### src/rtl/audio_pkg.sv
// Shared types for the serial audio receiver: bus format selection and
// receiver FSM state encoding.
package audio_pkg;

  typedef enum logic [1:0] {
    MODE_I2S = 2'd0,
    MODE_LJ  = 2'd1,
    MODE_TDM = 2'd2
  } mode_t;

  typedef enum logic [2:0] {
    ST_IDLE      = 3'd0,
    ST_WAIT_SYNC = 3'd1,
    ST_SKIP      = 3'd2,
    ST_SHIFT     = 3'd3,
    ST_DONE      = 3'd4
  } state_t;

endpackage

### src/rtl/audio_sample_fifo.sv
// Synchronous first-word-fall-through sample buffer; head is zero while empty.
module audio_sample_fifo #(
  parameter int WIDTH = 27,
  parameter int DEPTH = 16
) (
  input  logic             clk_i,
  input  logic             rst_ni,
  input  logic             push_i,
  input  logic [WIDTH-1:0] push_data_i,
  input  logic             pop_i,
  output logic [WIDTH-1:0] head_data_o,
  output logic             head_valid_o,
  output logic             full_o
);

  localparam int AW = $clog2(DEPTH);

  logic [WIDTH-1:0] mem_q [DEPTH];
  logic [AW-1:0]    wr_ptr_q, rd_ptr_q;
  logic [AW:0]      count_q;
  logic             do_push, do_pop;

  assign full_o       = (count_q == (AW+1)'(DEPTH));
  assign head_valid_o = (count_q != '0);
  assign do_pop       = pop_i & head_valid_o;
  // A full buffer still accepts a write when the head leaves in the same cycle.
  assign do_push      = push_i & (~full_o | do_pop);
  assign head_data_o  = head_valid_o ? mem_q[rd_ptr_q] : '0;

  always_ff @(posedge clk_i) begin
    if (!rst_ni) begin
      wr_ptr_q <= '0;
      rd_ptr_q <= '0;
      count_q  <= '0;
    end else begin
      if (do_push) wr_ptr_q <= wr_ptr_q + AW'(1);
      if (do_pop)  rd_ptr_q <= rd_ptr_q + AW'(1);
      case ({do_push, do_pop})
        2'b10:   count_q <= count_q + (AW+1)'(1);
        2'b01:   count_q <= count_q - (AW+1)'(1);
        default: count_q <= count_q;
      endcase
    end
  end

  always_ff @(posedge clk_i) begin
    if (do_push) mem_q[wr_ptr_q] <= push_data_i;
  end

endmodule

### src/rtl/serial_audio_receiver.sv
// I2S / left-justified / TDM serial audio receiver. Bit clock is oversampled
// by clk; captured samples are queued with their channel index.
module serial_audio_receiver
  import audio_pkg::*;
#(
  parameter int NUM_CHANNELS = 8,
  parameter int SAMPLE_WIDTH = 24,
  parameter int SLOT_WIDTH   = 32,
  parameter int FIFO_DEPTH   = 16,
  localparam int CW          = (NUM_CHANNELS > 1) ? $clog2(NUM_CHANNELS) : 1
) (
  input  logic                    clk,
  input  logic                    reset,
  input  logic                    enable,
  input  mode_t                   mode,
  input  logic                    clear_errors,
  input  logic                    bck,
  input  logic                    lrck,
  input  logic                    sdata,
  output logic [SAMPLE_WIDTH-1:0] out_data,
  output logic [CW-1:0]           out_chan,
  output logic                    out_valid,
  input  logic                    out_ready,
  output logic                    overflow,
  output logic                    framing_error,
  output state_t                  dbg_state_o
);

  localparam int CNTW = $clog2(SLOT_WIDTH) + 1;
  localparam int FW   = CW + SAMPLE_WIDTH;

  logic bck_s1_q, bck_s2_q, bck_s3_q;
  logic lrck_s1_q, lrck_s2_q, lrck_last_q;
  logic sdata_s1_q, sdata_s2_q;
  state_t state_q, state_d;
  mode_t  mode_q;
  logic [CW-1:0]           chan_q;
  logic [CNTW-1:0]         bit_cnt_q;
  logic [SAMPLE_WIDTH-1:0] shift_q, shift_d;
  logic overflow_q, ferr_q;

  logic bck_rise, is_tdm, lrck_edge, sync_ev, slot_end, last_bit, chan_last;
  logic load_sync, shift_en, cnt_inc, next_slot, push, ferr_set, ovf_set;
  logic fifo_full;
  logic [FW-1:0] fifo_head;

  always_ff @(posedge clk) begin
    if (!reset) begin
      {bck_s1_q, bck_s2_q, bck_s3_q}       <= '0;
      {lrck_s1_q, lrck_s2_q, lrck_last_q}  <= '0;
      {sdata_s1_q, sdata_s2_q}             <= '0;
    end else begin
      {bck_s3_q, bck_s2_q, bck_s1_q} <= {bck_s2_q, bck_s1_q, bck};
      {lrck_s2_q, lrck_s1_q}         <= {lrck_s1_q, lrck};
      {sdata_s2_q, sdata_s1_q}       <= {sdata_s1_q, sdata};
      if (bck_rise) lrck_last_q <= lrck_s2_q;
    end
  end

  assign bck_rise  = bck_s2_q & ~bck_s3_q;
  assign is_tdm    = (mode_q == MODE_TDM);
  // TDM frames start on the rising frame-sync edge only; I2S/LJ slots on either edge.
  assign lrck_edge = is_tdm ? (lrck_s2_q & ~lrck_last_q) : (lrck_s2_q ^ lrck_last_q);
  assign sync_ev   = bck_rise & lrck_edge;
  assign slot_end  = is_tdm & (bit_cnt_q == CNTW'(SLOT_WIDTH - 1));
  assign last_bit  = (bit_cnt_q == CNTW'(SAMPLE_WIDTH - 1));
  assign chan_last = (chan_q == CW'(NUM_CHANNELS - 1));
  assign shift_d   = {shift_q[SAMPLE_WIDTH-2:0], sdata_s2_q};

  always_ff @(posedge clk) begin
    if (!reset) begin
      state_q <= ST_IDLE;
      mode_q  <= MODE_I2S;
    end else begin
      state_q <= state_d;
      if (state_q == ST_IDLE) mode_q <= mode;
    end
  end

  always_comb begin
    state_d = state_q;
    if (!enable) begin
      state_d = ST_IDLE;
    end else if (state_q == ST_IDLE) begin
      state_d = ST_WAIT_SYNC;
    end else if (sync_ev) begin
      state_d = (mode_q == MODE_LJ) ? ST_SHIFT : ST_SKIP;
    end else if (bck_rise) begin
      case (state_q)
        ST_SKIP: state_d = ST_SHIFT;
        ST_SHIFT, ST_DONE: begin
          if (slot_end)                               state_d = chan_last ? ST_WAIT_SYNC : ST_SHIFT;
          else if ((state_q == ST_SHIFT) && last_bit) state_d = ST_DONE;
        end
        default: state_d = state_q;
      endcase
    end
  end

  always_comb begin
    load_sync = 1'b0;
    shift_en  = 1'b0;
    cnt_inc   = 1'b0;
    next_slot = 1'b0;
    push      = 1'b0;
    ferr_set  = 1'b0;
    if (enable && (state_q != ST_IDLE)) begin
      if (sync_ev) begin
        load_sync = 1'b1;
        ferr_set  = (state_q == ST_SKIP) || (state_q == ST_SHIFT);
      end else if (bck_rise) begin
        if (state_q == ST_SHIFT) begin
          shift_en = 1'b1;
          push     = last_bit;
        end
        if ((state_q == ST_SHIFT) || (state_q == ST_DONE)) begin
          cnt_inc = 1'b1;
          if (slot_end) begin
            next_slot = 1'b1;
            ferr_set  = chan_last;
          end
        end
      end
    end
  end

  // bit_cnt counts bck rises since the slot's first data bit.
  always_ff @(posedge clk) begin
    if (!reset) begin
      chan_q    <= '0;
      bit_cnt_q <= '0;
      shift_q   <= '0;
    end else begin
      if (load_sync) begin
        chan_q    <= is_tdm ? '0 : CW'(lrck_s2_q);
        bit_cnt_q <= '0;
      end else if (next_slot) begin
        chan_q    <= chan_q + CW'(1);
        bit_cnt_q <= '0;
      end else if (cnt_inc) begin
        bit_cnt_q <= bit_cnt_q + CNTW'(1);
      end
      if (shift_en) shift_q <= shift_d;
    end
  end

  assign ovf_set = push & fifo_full & ~out_ready;

  always_ff @(posedge clk) begin
    if (!reset) begin
      overflow_q <= 1'b0;
      ferr_q     <= 1'b0;
    end else begin
      overflow_q <= ovf_set  | (overflow_q & ~clear_errors);
      ferr_q     <= ferr_set | (ferr_q & ~clear_errors);
    end
  end

  audio_sample_fifo #(
    .WIDTH (FW),
    .DEPTH (FIFO_DEPTH)
  ) u_fifo (
    .clk_i        (clk),
    .rst_ni       (reset),
    .push_i       (push),
    .push_data_i  ({chan_q, shift_d}),
    .pop_i        (out_ready),
    .head_data_o  (fifo_head),
    .head_valid_o (out_valid),
    .full_o       (fifo_full)
  );

  assign out_data      = fifo_head[SAMPLE_WIDTH-1:0];
  assign out_chan      = fifo_head[FW-1:SAMPLE_WIDTH];
  assign overflow      = overflow_q;
  assign framing_error = ferr_q;
  assign dbg_state_o   = state_q;

endmodule

### config.mk
export PLATFORM = asap7
export DESIGN_NAME = serial_audio_receiver
export DESIGN_NICKNAME = d
export VERILOG_FILES = /design/src/rtl/audio_pkg.sv /design/src/rtl/audio_sample_fifo.sv /design/src/rtl/serial_audio_receiver.sv
export SDC_FILE = /design/constraint.sdc
export NUM_CORES = 1
export LEC_CHECK = 0
export ABC_AREA = 1
export BUFFER_PORTS_ARGS = -buffer_cell BUFx2_ASAP7_75t_R
export CORE_UTILIZATION = 38
export CORNER = BC
export CTS_CLUSTER_SIZE = 8
export DETAILED_ROUTE_END_ITERATION = 6
export SYNTH_ARGS = -nofsm -noshare
export SYNTH_HDL_FRONTEND = slang
export SYNTH_SLANG_ARGS = --single-unit
### constraint.sdc
# times in ps, capacitances in fF
create_clock -name clk -period 650 [get_ports clk]
set_input_delay 130 -clock clk [delete_from_list [all_inputs] [get_ports clk]]
set_output_delay 130 -clock clk [all_outputs]
set_load 5 [all_outputs]
### asap7_excerpts/config.mk
# Some lines of asap7/config.mk
# A value set with ?= is a default, which the design's own settings replace.
export DONT_USE_CELLS          = *x1p*_ASAP7* *xp*_ASAP7*
export DONT_USE_CELLS          += SDF* ICG*
export PLACE_DENSITY ?= 0.60
export MIN_ROUTING_LAYER       ?= M2
export MIN_CLK_ROUTING_LAYER   ?= M4
export MAX_ROUTING_LAYER       ?= M7
### asap7_excerpts/tech.lef
# Some lines of asap7/lef/asap7_tech_1x_201209.lef
LAYER M1
  TYPE ROUTING ;
  DIRECTION VERTICAL ;
  PITCH 0.036 ;
  WIDTH 0.018 ;
END M1
LAYER M2
  TYPE ROUTING ;
  DIRECTION HORIZONTAL ;
  WIDTH 0.018 ;
  PITCH 0.045 0.036 ;
END M2
LAYER M3
  TYPE ROUTING ;
  DIRECTION VERTICAL ;
  PITCH 0.036 ;
  WIDTH 0.018 ;
END M3
LAYER M4
  TYPE ROUTING ;
  DIRECTION HORIZONTAL ;
  PITCH 0.048 ;
  WIDTH 0.024 ;
END M4
LAYER M5
  TYPE ROUTING ;
  DIRECTION VERTICAL ;
  PITCH 0.048 ;
  WIDTH 0.024 ;
END M5
LAYER M6
  TYPE ROUTING ;
  DIRECTION HORIZONTAL ;
  PITCH 0.064 ;
  WIDTH 0.032 ;
END M6
LAYER M7
  TYPE ROUTING ;
  DIRECTION VERTICAL ;
  PITCH 0.064 ;
  WIDTH 0.032 ;
  TYPE ROUTING ;
  DIRECTION VERTICAL ;
END M7
# Some lines of asap7/lef/asap7sc7p5t_28_R_1x_220121a.lef
SITE asap7sc7p5t
  CLASS CORE ;
  SIZE 0.054 BY 0.270 ;
END asap7sc7p5t
### asap7_excerpts/setRC.tcl
# Some lines of asap7/setRC.tcl
# kohm/um and fF/um, for estimates until the routed wires are extracted.
set_layer_rc -layer M2 -resistance 4.62311E-02 -capacitance 1.84542E-01
set_layer_rc -layer M3 -resistance 3.63251E-02 -capacitance 1.53955E-01
set_layer_rc -layer M4 -resistance 2.03083E-02 -capacitance 1.89434E-01
set_layer_rc -layer M5 -resistance 1.93005E-02 -capacitance 1.71593E-01
set_layer_rc -layer M6 -resistance 1.18619E-02 -capacitance 1.76146E-01
set_layer_rc -layer M7 -resistance 1.25311E-02 -capacitance 1.47030E-01
set_wire_rc -signal -resistance 3.23151E-02 -capacitance 1.73323E-01
set_wire_rc -clock -resistance 5.13971E-02 -capacitance 1.44549E-01
### asap7_excerpts/cells.lib
/* Excerpt of the cell library that the flow read, with its values unchanged. It holds, for a
   selection of cell families, the type with the most instances after synthesis of run 1. It also
   covers part of the worst setup path after layout of run 1. Delay tables are given for some arcs
   of that path. Of an arc's conditions, only those that set its delay on the path are kept. The
   other tables are samples, cut to their first index points. Units and nominal conditions, the same
   in each file, are given once. Other cells, attributes and tables are omitted. */
/* asap7/lib/NLDM/asap7sc7p5t_AO_RVT_FF_nldm_211120.lib.gz */
library (asap7sc7p5t_AO_RVT_FF_nldm_211120) {
  delay_model : table_lookup;
  capacitive_load_unit (1,ff);
  leakage_power_unit : "1pW";
  time_unit : "1ps";
  voltage_unit : "1V";
  input_threshold_pct_fall : 50;
  input_threshold_pct_rise : 50;
  nom_temperature : 0;
  nom_voltage : 0.77;
  output_threshold_pct_fall : 50;
  output_threshold_pct_rise : 50;
  slew_lower_threshold_pct_fall : 10;
  slew_lower_threshold_pct_rise : 10;
  slew_upper_threshold_pct_fall : 90;
  slew_upper_threshold_pct_rise : 90;
  operating_conditions (PVT_0P77V_0C) {
    process : 1;
    temperature : 0;
    voltage : 0.77;
  }
  lu_table_template (delay_template_7x7_x1) {
    variable_1 : input_net_transition;
    variable_2 : total_output_net_capacitance;
  }
  power_lut_template (power_template_7x7_x1) {
    variable_1 : input_transition_time;
    variable_2 : total_output_net_capacitance;
  }
  cell (AO21x1_ASAP7_75t_R) {
    area : 0.08748;
    leakage_power () {
      value : 82.0151;
    }
    pin (Y) {
      direction : output;
      function : "(A1 * A2) + (B)";
      internal_power () {
        related_pin : "B";
        when : "(!A1 * !A2)";
        rise_power (power_template_7x7_x1) {
          index_1 ("5, 10");
          index_2 ("0.72, 1.44");
          values ( \
            "0.124563, 0.130423", \
            "0.118582, 0.123404" \
          );
        }
      }
    }
    pin (A1) {
      direction : input;
      capacitance : 0.620008;
    }
    pin (A2) {
      direction : input;
      capacitance : 0.634173;
    }
    pin (B) {
      direction : input;
      capacitance : 0.634463;
    }
  }
  cell (AO32x1_ASAP7_75t_R) {
    area : 0.11664;
    pin (Y) {
      direction : output;
      function : "(A1 * A2 * A3) + (B1 * B2)";
      timing () {
        related_pin : "B2";
        timing_sense : positive_unate;
        timing_type : combinational;
        when : "(A1 * A2 * !A3 * B1)";
        cell_rise (delay_template_7x7_x1) {
          index_1 ("5, 10, 20, 40, 80, 160, 320");
          index_2 ("0.72, 1.44, 2.88, 5.76, 11.52, 23.04, 46.08");
          values ( \
            "16.6578, 19.4343, 24.0798, 32.2333, 47.5734, 77.7827, 138.059", \
            "17.5846, 20.3581, 25.0001, 33.1576, 48.5032, 78.7125, 138.99", \
            "19.3495, 22.13, 26.7757, 34.9579, 50.3137, 80.5245, 140.807", \
            "22.0247, 24.8697, 29.5806, 37.8695, 53.2659, 83.4918, 143.78", \
            "26.0084, 28.9293, 33.7776, 42.1658, 57.6317, 87.9771, 148.256", \
            "30.9863, 34.1096, 39.1903, 47.7604, 63.3701, 93.6352, 154.055", \
            "36.3246, 39.8968, 45.4305, 54.385, 70.2028, 100.733, 160.873" \
          );
        }
      }
    }
    pin (A1) {
      direction : input;
      capacitance : 0.555933;
    }
    pin (A2) {
      direction : input;
      capacitance : 0.469737;
    }
    pin (A3) {
      direction : input;
      capacitance : 0.517448;
    }
    pin (B1) {
      direction : input;
      capacitance : 0.485909;
    }
    pin (B2) {
      direction : input;
      capacitance : 0.443089;
    }
  }
}
/* asap7/lib/NLDM/asap7sc7p5t_INVBUF_RVT_FF_nldm_220122.lib.gz */
library (asap7sc7p5t_INVBUF_RVT_FF_nldm_211120) {
  lu_table_template (delay_template_7x7_x1) {
    variable_1 : input_net_transition;
    variable_2 : total_output_net_capacitance;
  }
  cell (BUFx2_ASAP7_75t_R) {
    area : 0.0729;
    leakage_power () {
      value : 86.9786;
    }
    pin (Y) {
      direction : output;
      function : "A";
      timing () {
        related_pin : "A";
        timing_sense : positive_unate;
        timing_type : combinational;
        cell_fall (delay_template_7x7_x1) {
          index_1 ("5, 10, 20, 40, 80, 160, 320");
          index_2 ("1.44, 2.88, 5.76, 11.52, 23.04, 46.08, 92.16");
          values ( \
            "13.3951, 15.6055, 19.421, 26.363, 39.8217, 66.6058, 120.096", \
            "15.033, 17.2451, 21.0313, 27.9712, 41.4448, 68.2199, 121.71", \
            "18.1586, 20.3794, 24.1683, 31.066, 44.5322, 71.325, 124.821", \
            "22.9131, 25.2633, 29.1814, 36.1697, 49.6531, 76.4239, 129.922", \
            "29.5341, 32.0679, 36.0939, 43.2757, 56.7233, 83.4518, 136.725", \
            "38.7051, 41.5085, 45.8997, 53.2235, 66.7106, 93.3994, 146.873", \
            "51.8613, 55.0698, 59.9474, 67.7138, 81.4166, 108.192, 161.789" \
          );
        }
      }
    }
    pin (A) {
      direction : input;
      capacitance : 0.577042;
    }
  }
}
/* asap7/lib/NLDM/asap7sc7p5t_OA_RVT_FF_nldm_211120.lib.gz */
library (asap7sc7p5t_OA_RVT_FF_nldm_211120) {
  cell (OAI21x1_ASAP7_75t_R) {
    area : 0.11664;
    leakage_power () {
      value : 91.5746;
    }
    pin (Y) {
      direction : output;
      function : "(!A1 * !A2) + (!B)";
    }
    pin (A1) {
      direction : input;
      capacitance : 1.23921;
    }
    pin (A2) {
      direction : input;
      capacitance : 1.07892;
    }
    pin (B) {
      direction : input;
      capacitance : 1.37889;
    }
  }
}
/* asap7/lib/NLDM/asap7sc7p5t_SIMPLE_RVT_FF_nldm_211120.lib.gz */
library (asap7sc7p5t_SIMPLE_RVT_FF_nldm_250407) {
  lu_table_template (delay_template_7x7) {
    variable_1 : input_net_transition;
    variable_2 : total_output_net_capacitance;
  }
  cell (NAND2x1_ASAP7_75t_R) {
    area : 0.08748;
    cell_leakage_power : 73.0228;
    leakage_power () {
      value : 73.0228;
    }
    pin (Y) {
      direction : output;
      function : "(!A) + (!B)";
    }
    pin (A) {
      direction : input;
      capacitance : 1.07898;
    }
    pin (B) {
      direction : input;
      capacitance : 1.08055;
    }
  }
  cell (NOR2x1_ASAP7_75t_R) {
    area : 0.08748;
    pin (Y) {
      direction : output;
      function : "(!A * !B)";
      timing () {
        related_pin : "B";
        timing_sense : negative_unate;
        timing_type : combinational;
        cell_fall (delay_template_7x7) {
          index_1 ("5, 10, 20, 40, 80, 160, 320");
          index_2 ("0.72, 1.44, 2.88, 5.76, 11.52, 23.04, 46.08");
          values ( \
            "5.76459, 7.58798, 11.061, 17.8188, 31.1867, 57.8425, 111.108", \
            "7.09374, 9.07232, 12.5792, 19.3799, 32.7821, 59.4597, 112.744", \
            "8.81029, 11.4265, 15.6103, 22.5113, 35.9617, 62.696, 115.993", \
            "11.1162, 14.5169, 20.0074, 28.5541, 42.3803, 69.1332, 122.453", \
            "14.1667, 18.6409, 25.8586, 37.1815, 54.4579, 82.1005, 135.469", \
            "18.2503, 24.149, 33.5791, 48.4299, 71.3225, 106.142, 161.47", \
            "23.5388, 31.4111, 43.8414, 63.4648, 93.5587, 139.744, 209.659" \
          );
        }
      }
    }
    pin (A) {
      direction : input;
      capacitance : 1.08944;
    }
    pin (B) {
      direction : input;
      capacitance : 1.10419;
    }
  }
}
/* asap7/lib/NLDM/asap7sc7p5t_SEQ_RVT_FF_nldm_220123.lib */
library (asap7sc7p5t_SEQ_RVT_FF_nldm_220123) {
  power_lut_template (passive_power_template_7x1) {
    variable_1 : input_transition_time;
  }
  cell (DFFHQNx1_ASAP7_75t_R) {
    area : 0.2916;
    leakage_power () {
      value : 150.698;
    }
    pin (QN) {
      direction : output;
      function : "IQN";
    }
    pin (CLK) {
      direction : input;
      capacitance : 0.52201;
      internal_power () {
        when : "(!D * !QN)";
        fall_power (passive_power_template_7x1) {
          index_1 ("5, 10, 20");
          values ( \
            "0.729938, 0.724046, 0.718802" \
          );
        }
      }
    }
    pin (D) {
      direction : input;
      capacitance : 0.62135;
    }
    ff (IQN,IQNN) {
      clocked_on : "CLK";
      next_state : "!D";
    }
  }
}
Use of the excerpt's cells after synthesis of run 1
Cells by type
  AO21x1: number 587, total area 51.351 um^2
  DFFHQNx1: number 496, total area 144.634 um^2
  NAND2x1: number 385, total area 33.680 um^2
  OAI21x1: number 368, total area 42.924 um^2
  BUFx2: number 264, total area 19.246 um^2
  NOR2x1: number 76, total area 6.648 um^2
  AO32x1: number 8, total area 0.933 um^2
  other types (25): number 818, total area 81.546 um^2
  total: number 3002, total area 380.961 um^2

Worst setup path after layout of run 1, arc by arc
Loads are pin plus wire capacitance. Wire resistance can move a delay away from a plain table lookup.
Launch
  path kind: register -> output
  clock arrival at the launching flip-flop: 74.9 ps
Arc by arc
  DFFHQNx3: arc CLK->QN, transitions rise->fall, input wire delay 0.0 ps, input slew 7.8 ps, output load 44.29 fF, cell delay 89.8 ps
  INVx3: arc A->Y, transitions fall->rise, input wire delay 4.9 ps, input slew 103.5 ps, output load 43.67 fF, cell delay 69.4 ps
  BUFx6f: arc A->Y, transitions rise->rise, input wire delay 9.4 ps, input slew 120.7 ps, output load 34.47 fF, cell delay 33.8 ps
  OA21x2: arc A1->Y, transitions rise->rise, input wire delay 19.7 ps, input slew 73.0 ps, output load 0.55 fF, cell delay 27.1 ps
  AO32x1: arc B2->Y, transitions rise->rise, input wire delay 0.0 ps, input slew 9.9 ps, output load 1.24 fF, cell delay 19.5 ps
  NOR2x1: arc B->Y, transitions rise->fall, input wire delay 0.1 ps, input slew 13.5 ps, output load 1.14 fF, cell delay 8.9 ps
  OAI21x1: arc A2->Y, transitions fall->rise, input wire delay 0.1 ps, input slew 23.9 ps, output load 2.08 fF, cell delay 15.1 ps
  AOI21x1: arc A2->Y, transitions rise->fall, input wire delay 0.4 ps, input slew 24.9 ps, output load 1.28 fF, cell delay 10.1 ps
  BUFx2: arc A->Y, transitions fall->fall, input wire delay 0.2 ps, input slew 34.5 ps, output load 5.13 fF, cell delay 26.7 ps
End of the path
  data arrival time: 410.8 ps
  required time: 520.0 ps
  setup slack: 109.2 ps

==> results of run 1 <==
## per-stage QoR
step           util (%)  cells
2_1_floorplan         -   3002
3_3_place_gp       37.9   3079
3_5_place_dp       37.9   3079
4_1_cts            40.3   3164
5_1_grt            40.3   3164
6_report           40.3   3164
## final cells by class
class                      count  area [um^2]  area share [%]
multi-input combinational   2021          206            51.6
sequential                   496          145            36.3
clock buffer                  79         22.3            5.59
tap                          291         8.49            2.13
inverter                     186         8.31            2.08
timing repair buffer          85         7.70            1.93
clock inverter                 6         1.69           0.424
## sequential cells by signal, indices dropped and copies added, names as in the netlist, 2 cells and up, named ones only
name	cells
bit_cnt_q	6
u_fifo.wr_ptr_q	4
chan_q	3
shift_q	23
u_fifo.count_q	5
u_fifo.mem_q	432
dbg_state_o	3
mode_q	2
u_fifo.rd_ptr_q	4
## path summary, 6_finish.rpt
| check | from | end | slack [ps] | cells past startpoint |
|---|---|---|---|---|
| max | register | out_data[14] | 109 | 8 |
| min | lrck_s1_q$_SDFF_PN0_ | lrck_s2_q$_SDFF_PN0_ | 32 | 1 |
| max reg2reg | u_fifo.wr_ptr_q[0]$_SDFFE_PN0P_ | u_fifo.mem_q[6][14]$_DFFE_PP_ | 220 | 7 |
| min reg2reg | lrck_s1_q$_SDFF_PN0_ | lrck_s2_q$_SDFF_PN0_ | 32 | 1 |
## layer usage
metal | share of wire, % | GRT usage (%) | up-vias
M1 | - | - | 9914
M2 | 39 | 22.6 | 15100
M3 | 51 | 20.5 | 1350
M4 | 8.8 | 2.23 | 133
M5 | 1.5 | 1.31 | 2
M6 | 0 | 0 | 0
M7 | 0 | 0 | -
## cells in the final DEF, fill, tap and decap left out, types with 63 or more instances in the layout
cell type and instances:
AOI21x1_ASAP7_75t_R 75, NAND3x1_ASAP7_75t_R 113, DFFHQNx1_ASAP7_75t_R 494, AND2x2_ASAP7_75t_R 65
BUFx16f_ASAP7_75t_R 63, OR4x1_ASAP7_75t_R 138, OAI21x1_ASAP7_75t_R 368, OA21x2_ASAP7_75t_R 127
INVx1_ASAP7_75t_R 178, NOR2x1_ASAP7_75t_R 71, AO21x1_ASAP7_75t_R 587, NAND2x1_ASAP7_75t_R 385
## worst register-to-register path, stage delays in order (launching register included)
cell and delay (ps):
DFFHQNx1_ASAP7_75t_R 54, INVx1_ASAP7_75t_R 25, NOR2x2_ASAP7_75t_R 27, INVx2_ASAP7_75t_R 81, NOR2x1_ASAP7_75t_R 123, BUFx6f_ASAP7_75t_R 60
AO21x1_ASAP7_75t_R 35, NAND2x1_ASAP7_75t_R 11
## power by group
group          switching [mW]  internal (mW)
Sequential             0.0221           1.18
Combinational           0.532          0.343
Clock                   0.547          0.973
## kinds of logic (layout without fill, tap and decap cells)
family	Yosys count	after routing	share of synthesized area (%)
compound gates	1187	1187	31.5
simple gates	829	829	22.2
flops	496	496	38.0
buf+inv	485	356	8.08
xor+xnor	3	3	0.126
fa+ha+maj	2	2	0.107
==> impl_metrics.ini, run 1 <==
[global_routing]
grt_start_max_net_pins = 110
grt.total_usage_pct = 9.66
first_global_vias = 24600
grt_pass1_wl_um = 14000
grt-ovfl-total = 0

[drt]
via_per_inst = 8.36
totalWireLength_um = 9390
drtPass1Iterations = 4
wl_per_cell_um = 2.97
initialDrtViolationCount = 521
number_of_remaining_drc_errors = 0
m4_wirelength_um = 825
drt-m2-wl_um = 3630
m3WireLength_um = 4790
ant_nets = 0
dr_total_vias = 26500

[synth]
synthArstFlopShare_pct = 0
synth_nets = 3014
synth_top_cell_by_area = DFFHQNx1_ASAP7_75t_R
synth.ff_latch_count = 496
syn-cell-area_um2 = 381
synth_top_cells_by_area = DFFHQNx1_ASAP7_75t_R 38%, AO21x1_ASAP7_75t_R 13%, OAI21x1_ASAP7_75t_R 11%
synth.top_cell.area_share_pct = 38.0
synth_seq_area_share_pct = 38.0
yosysWarningCount = 1
synthMostInstantiatedCell = AO21x1_ASAP7_75t_R
postSynth.topFlopCell = DFFHQNx1_ASAP7_75t_R
yosysUniqueCellTypes = 32
yosys-top-cells-count = 587 x AO21x1_ASAP7_75t_R, 496 x DFFHQNx1_ASAP7_75t_R, 385 x NAND2x1_ASAP7_75t_R
synth_area_per_cell_um2 = 0.127
number_of_standard_cells_after_synthesis = 3002

[worst_setup_path]
cp.buffers_inverters = 3
path_class = reg -> out
critPathRequiredTime_ps = 520
timing.critical_path.to_type = output pin
timing.critical_path.fanout_max = 51
worst_ep_arrival_time_ps = 411
critical_path.max_stage_delay_ps = 90
start_kind = register
cpLargestDelayFamily = buffers and inverters
cell_with_the_largest_stage_delay_on_the_worst_path = DFFHQNx3_ASAP7_75t_R
crit_path_cell_trace = INVx3 > BUFx6f > OA21x2 > AO32x1 > NOR2x1 > OAI21x1 > AOI21x1 > BUFx2

[place]
detail_placement_hpwl_um = 5470
dpl_worst_slack_ps = 196
port_buffer_count = 42
placed_cell_area_um2 = 375
place.gp.congestion = 0.559

[clocking]
cts_max_level = 3
cts_num_sinks = 496
post-cts-setup-buffer-count = 0
clkSlewWorstSetupHoldPaths_ps = 8
cts_root_buf = BUFx8_ASAP7_75t_R
post_cts_resized = 0
tritoncts = built
numCtsBuffers = 71
insertion_delay_ps = 77
hold_fix_buffers_at_cts = 0
maximum_number_of_buffers_from_clock_root_to_sink = 3

[pwr]
finalPower_mw = 3.59
power.leakage_nw = 273
power_per_cell_area_nw_per_um2 = 9010
vdd.ir_drop.worst_uv = 5430

[min_path]
holdCritPathClass = reg -> reg

[finish]
postLayoutCellArea_um2 = 399
diodes = 0
num-fill-cells = 4641
fin_nets = 2873
flow.area_growth_from_synthesis_pct = 4.73
layout-drive-gt1-share_pct = 13.9

[timing]
setup-violations-final = 0
totalNegativeSetupSlack_ps = 0
final-hold-violation-count = 0
timing_worst_slew_pin_value_ps = 239
relative_slew_slack_pct = 25.2
fmax_ghz = 1.85
rsz0062_at_grt = false
final.setup.worst_slack_ps = 109
timing.clock.skew_ps = 8.35
final_min_period_over_clock_period_pct = 83.2
worst_slack_on_hold_paths_ps = 31.7
timing_max_transition_violations_final = 0
timing.final.crit_period_ps = 541

[floorplan]
die_area_um2 = 1130
design.portCount = 43
initial_utilization_pct = 38.5
design.core.area_um2 = 989
rows = 116
die_width_um = 33.7
die_y_um = 33.7

[outcome]
status = completed

[run]
max_cap_violations = 0
Power figures use the tool's default switching activity.
==> run 2, diff against run 1 <==
==> constraint.sdc (replaced) <==
# times in ps, capacitances in fF
create_clock -name clk -period 490 [get_ports clk]
set_input_delay 98 -clock clk [delete_from_list [all_inputs] [get_ports clk]]
set_output_delay 98 -clock clk [all_outputs]
set_load 5 [all_outputs]
==> impl_metrics.ini, run 2 (synthesis results as in run 1) <==
[finish]
mostFrequentLayoutCell = AO21x1_ASAP7_75t_R
num-fill-cells = 4596
reg_top3 = u_fifo.mem_q: 432 flops, shift_q: 23 flops, bit_cnt_q: 6 flops
most-common-layout-cells = 587 x AO21x1_ASAP7_75t_R, 494 x DFFHQNx1_ASAP7_75t_R, 385 x NAND2x1_ASAP7_75t_R
multi_input_logic_area_um2 = 206
final-seq-area_um2 = 145
fin_nets = 2897
registers.top_by_ff_count = u_fifo.mem_q
largest_reg_flops = 432
layout-drive-gt1-share_pct = 14.5
diodes = 0
flow.area_growth_from_synthesis_pct = 5.07

[pwr]
power.leakage_nw = 275
finalPower_mw = 4.73
power_per_cell_area_nw_per_um2 = 11800
vdd.ir_drop.worst_uv = 6890

[global_routing]
first_global_vias = 24300
grt_start_max_net_pins = 109
grt-ovfl-total = 0
grt.total_usage_pct = 9.62
grt_pass1_wl_um = 13900

[place]
detail_placement_hpwl_um = 5620
port_buffer_count = 42
place.gp.congestion = 0.568

[clocking]
hold_fix_buffers_at_cts = 0
clkSlewWorstSetupHoldPaths_ps = 8
maximum_number_of_buffers_from_clock_root_to_sink = 3
insertion_delay_ps = 76
cts_max_level = 3
post_cts_resized = 0
post-cts-setup-buffer-count = 0
tritoncts = built
cts_root_buf = BUFx8_ASAP7_75t_R
cts_num_sinks = 496
numCtsBuffers = 71

[worst_setup_path]
timing.critical_path.fanout_max = 105
cp.depth = 8
critical_path.reg2reg.startpoint = lrck_s2_q$_SDFF_PN0_
worst_ep_arrival_time_ps = 380
crit_path_cell_trace = BUFx6f > AO21x1 > AO21x1 > OA21x2 > AOI21x1 > NAND2x1 > AOI21x1 > BUFx2
reg2regPathDepth = 9
critPathRequiredTime_ps = 392
path_class = reg -> out
register_to_register_setup_slack_ps = 128
cpLargestDelayFamily = compound AO/OA/AOI/OAI gates
critical_path.max_stage_delay_ps = 54
cp.buffers_inverters = 2
timing.critical_path.to_type = output pin
start_kind = register
cell_with_the_largest_stage_delay_on_the_worst_path = DFFHQNx3_ASAP7_75t_R
worst_r2r_endpoint = u_fifo.mem_q[12][2]$_DFFE_PP_

[timing]
timing_worst_slew_pin_value_ps = 304
rsz0062_at_grt = false
final_min_period_over_clock_period_pct = 97.6
setup-violations-final = 0
final-hold-violation-count = 0
fmax_ghz = 2.09
worst_slack_on_hold_paths_ps = 33.5
timing.final.crit_period_ps = 478
timing.clock.skew_ps = 8.03
totalNegativeSetupSlack_ps = 0
relative_slew_slack_pct = 4.93
timing_max_transition_violations_final = 0

[floorplan]
design.core.area_um2 = 989
die_y_um = 33.7
rows = 116
initial_utilization_pct = 38.5
die_width_um = 33.7
design.portCount = 43
die_area_um2 = 1130

[drt]
wl_per_cell_um = 2.93
m4_wirelength_um = 889
ant_nets = 0
number_of_remaining_drc_errors = 0
m3WireLength_um = 4680
initialDrtViolationCount = 610
via_per_inst = 8.38
totalWireLength_um = 9330
drtPass1Iterations = 4
drt-m2-wl_um = 3600
dr_total_vias = 26700

[outcome]
status = completed

[min_path]
timing.hold.worst.start = lrck_s1_q$_SDFF_PN0_
min_delay_path_depth = 1
holdCritPathClass = reg -> reg
hold_path_end = lrck_s2_q$_SDFF_PN0_

[run]
max_cap_violations = 0
[run 2: routing by layer]
layer	GRT usage [%]	vias up	part of all wire [%]
M1	-	9959	-
M2	22.7	15000	39
M3	20.1	1531	50
M4	2.32	155	9.5
M5	1.48	0	1.7
M6	0	0	0
M7	0	-	0
[run 2: power by group]
part	leakage (nW)	switching (mW)	internal, mW
Combinational	184	0.730	0.448
Sequential	68.5	0.0125	1.56
Clock	22.8	0.705	1.27
[run 2: final cells by class]
cell class / instances / share of cell area (%)
multi-input combinational: 2021 / 51.4
sequential: 496 / 36.1
clock buffer: 78 / 5.55
timing repair buffer: 109 / 2.48
tap: 291 / 2.12
inverter: 186 / 2.08
clock inverter: 4 / 0.204
[run 2: worst max path at each step]
stage                        start                             end
after floorplan             enable  u_fifo.count_q[3]$_SDFFE_PN0P_
after CTS                 register                     out_chan[1]
after global routing      register                    out_data[17]
final                     register                    out_data[10]
after global placement      enable  u_fifo.mem_q[14][19]$_DFFE_PP_
after detailed placement    enable  u_fifo.mem_q[14][18]$_DFFE_PP_
[run 2: per-stage QoR]
step	util [%]	worst slack, ps	instance area [um^2]	std cells
global placement	38.1	109	377	3103
detailed placement	38.1	105	377	3103
global route	40.5	9.35	400	3185
CTS	40.5	33.9	400	3185
floorplan	-	181	381	3002
finish	40.5	11.6	400	3185
==> run 3, diff against run 2 <==
--- a/config.mk
+++ b/config.mk
@@ -7,10 +7,12 @@
 export LEC_CHECK = 0
 export ABC_AREA = 1
 export BUFFER_PORTS_ARGS = -buffer_cell BUFx2_ASAP7_75t_R
-export CORE_UTILIZATION = 38
+export CORE_UTILIZATION = 53
 export CORNER = BC
+export CTS_BUF_LIST = BUFx16f_ASAP7_75t_R
 export CTS_CLUSTER_SIZE = 8
 export DETAILED_ROUTE_END_ITERATION = 6
+export PLACE_DENSITY = 0.74
 export SYNTH_ARGS = -nofsm -noshare
 export SYNTH_HDL_FRONTEND = slang
 export SYNTH_SLANG_ARGS = --single-unit
==> impl_metrics.ini, run 3 (synthesis results as in run 1) <==
[drt]
drtPass1Iterations = 5
initialDrtViolationCount = 607
number_of_remaining_drc_errors = 0
wl_per_cell_um = 2.83
totalWireLength_um = 8870
via_per_inst = 8.55
ant_nets = 0
dr_total_vias = 26800

[timing]
rsz0062_at_grt = false
relative_slew_slack_pct = 29.9
timing.final.crit_period_ps = 488
fmax_ghz = 2.05
final_min_period_over_clock_period_pct = 99.5
timing_worst_slew_pin_value_ps = 224
timing.clock.skew_ps = 6.72
timing_max_transition_violations_final = 0
setup-violations-final = 0
totalNegativeSetupSlack_ps = 0
final-hold-violation-count = 0

[clocking]
maximum_number_of_buffers_from_clock_root_to_sink = 3
post-cts-setup-buffer-count = 0
tritoncts = built
cts_num_sinks = 496
numCtsBuffers = 71
insertion_delay_ps = 65
hold_fix_buffers_at_cts = 0
cts_max_level = 3
clkSlewWorstSetupHoldPaths_ps = 8
post_cts_resized = 0
cts_root_buf = BUFx16f_ASAP7_75t_R

[worst_setup_path]
register_to_register_setup_slack_ps = 126
setup.worst_path.end = out_data[13]
timing.critical_path.fanout_max = 44
crit_path_cell_trace = INVx3 > BUFx6f > OA21x2 > AO221x1 > NAND2x1 > AOI21x1 > BUFx2
reg2regPathDepth = 8
cpLargestDelayFamily = buffers and inverters
cell_with_the_largest_stage_delay_on_the_worst_path = DFFHQNx3_ASAP7_75t_R
critical_path.reg2reg.startpoint = u_fifo.wr_ptr_q[3]$_SDFFE_PN0P_
start_kind = register
cp.depth = 7
critical_path.max_stage_delay_ps = 83
critPathRequiredTime_ps = 392
path_class = reg -> out
timing.critical_path.to_type = output pin
cp.buffers_inverters = 3
worst_r2r_endpoint = u_fifo.mem_q[7][21]$_DFFE_PP_
worst_ep_arrival_time_ps = 390

[finish]
fin_nets = 2885
num-fill-cells = 3436
largest_reg_flops = 432
most-common-layout-cells = 587 x AO21x1_ASAP7_75t_R, 494 x DFFHQNx1_ASAP7_75t_R, 385 x NAND2x1_ASAP7_75t_R
final_cell_count_no_fill = 3132
diodes = 0
final-seq-area_um2 = 145
postLayoutCellArea_um2 = 400
mostFrequentLayoutCell = AO21x1_ASAP7_75t_R
registers.top_by_ff_count = u_fifo.mem_q
layout-drive-gt1-share_pct = 13.9
reg_top3 = u_fifo.mem_q: 432 flops, shift_q: 23 flops, bit_cnt_q: 6 flops
multi_input_logic_area_um2 = 206
flow.area_growth_from_synthesis_pct = 4.93

[global_routing]
grt_start_max_net_pins = 109
grt.m4_usage_pct = 4.05
top_usage_layer = M2
grt-ovfl-total = 0
gr-usage-m3_pct = 25.3
grt.total_usage_pct = 12.6
first_global_vias = 24500
grt_pass1_wl_um = 13400
gr-usage-m2_pct = 29.6

[pwr]
power.share.combinational_pct = 23.8
power_per_cell_area_nw_per_um2 = 12100
finalPower_mw = 4.82
p_clk_share_pct = 43.2
p_int_mw = 3.38
power.leakage_nw = 276
net-switching-power_mw = 1.44
power.sequential.fraction_pct = 33.0
switching_fraction_pct = 29.9
vdd.ir_drop.worst_uv = 6250

[place]
placed_cell_area_um2 = 375
place.gp.congestion = 0.597
detail_placement_hpwl_um = 5260
place_inst = 3048
port_buffer_count = 42

[floorplan]
design.portCount = 43
die_y_um = 28.8
die_width_um = 28.8
design.core.area_um2 = 716
initial_utilization_pct = 53.2
die_area_um2 = 830
rows = 99

[run]
max_cap_violations = 0

[min_path]
holdCritPathClass = reg -> reg

[outcome]
status = completed
-- run 3: per-layer routing --
metal	wire, um	share of wire [%]
M2	3180	36
M3	4280	48
M4	1150	13
M5	269	3.0
M6	0	0
M7	0	0
-- run 3: how the worst min path moves through the flow --
stage | from | endpoint | slack (ps) | cells after the start
6_report | bck_s1_q$_SDFF_PN0_ | bck_s2_q$_SDFF_PN0_ | 32 | 1
5_1_grt | lrck_s1_q$_SDFF_PN0_ | lrck_s2_q$_SDFF_PN0_ | 34 | 1
3_3_place_gp | bck_s1_q$_SDFF_PN0_ | bck_s2_q$_SDFF_PN0_ | 33 | 1
4_1_cts | bck_s1_q$_SDFF_PN0_ | bck_s2_q$_SDFF_PN0_ | 31 | 1
3_5_place_dp | lrck_s1_q$_SDFF_PN0_ | lrck_s2_q$_SDFF_PN0_ | 33 | 1
2_1_floorplan | bck_s1_q$_SDFF_PN0_ | bck_s2_q$_SDFF_PN0_ | 33 | 1
-- run 3: layout make-up --
type | instances | share of cell area, %
Clock inverter | 10 | 0.244
Multi-Input combinational cell | 2021 | 51.5
Tap cell | 248 | 1.81
Clock buffer | 74 | 5.94
Inverter | 186 | 2.08
Timing Repair Buffer | 97 | 2.25
Sequential cell | 496 | 36.2
-- run 3: metrics by stage --
stage	utilization (%)	hold slack (ps)	worst slack (ps)
finish	55.8	32.1	2.41
CTS	55.8	31.4	27.9
global route	55.8	33.7	4.04
detailed placement	52.4	33.1	94.8
global placement	52.4	33.3	99.3
floorplan	-	32.8	181
-- run 3: power groups by stage --
stage	clock network, mW	logic (mW)	registers [mW]
final	2.08	1.15	1.59
after detailed placement	0	1.14	1.62
after global placement	0	1.13	1.62
after CTS	2.08	1.14	1.59
after global routing	2.14	1.19	1.59
after floorplan	0	0.913	1.61
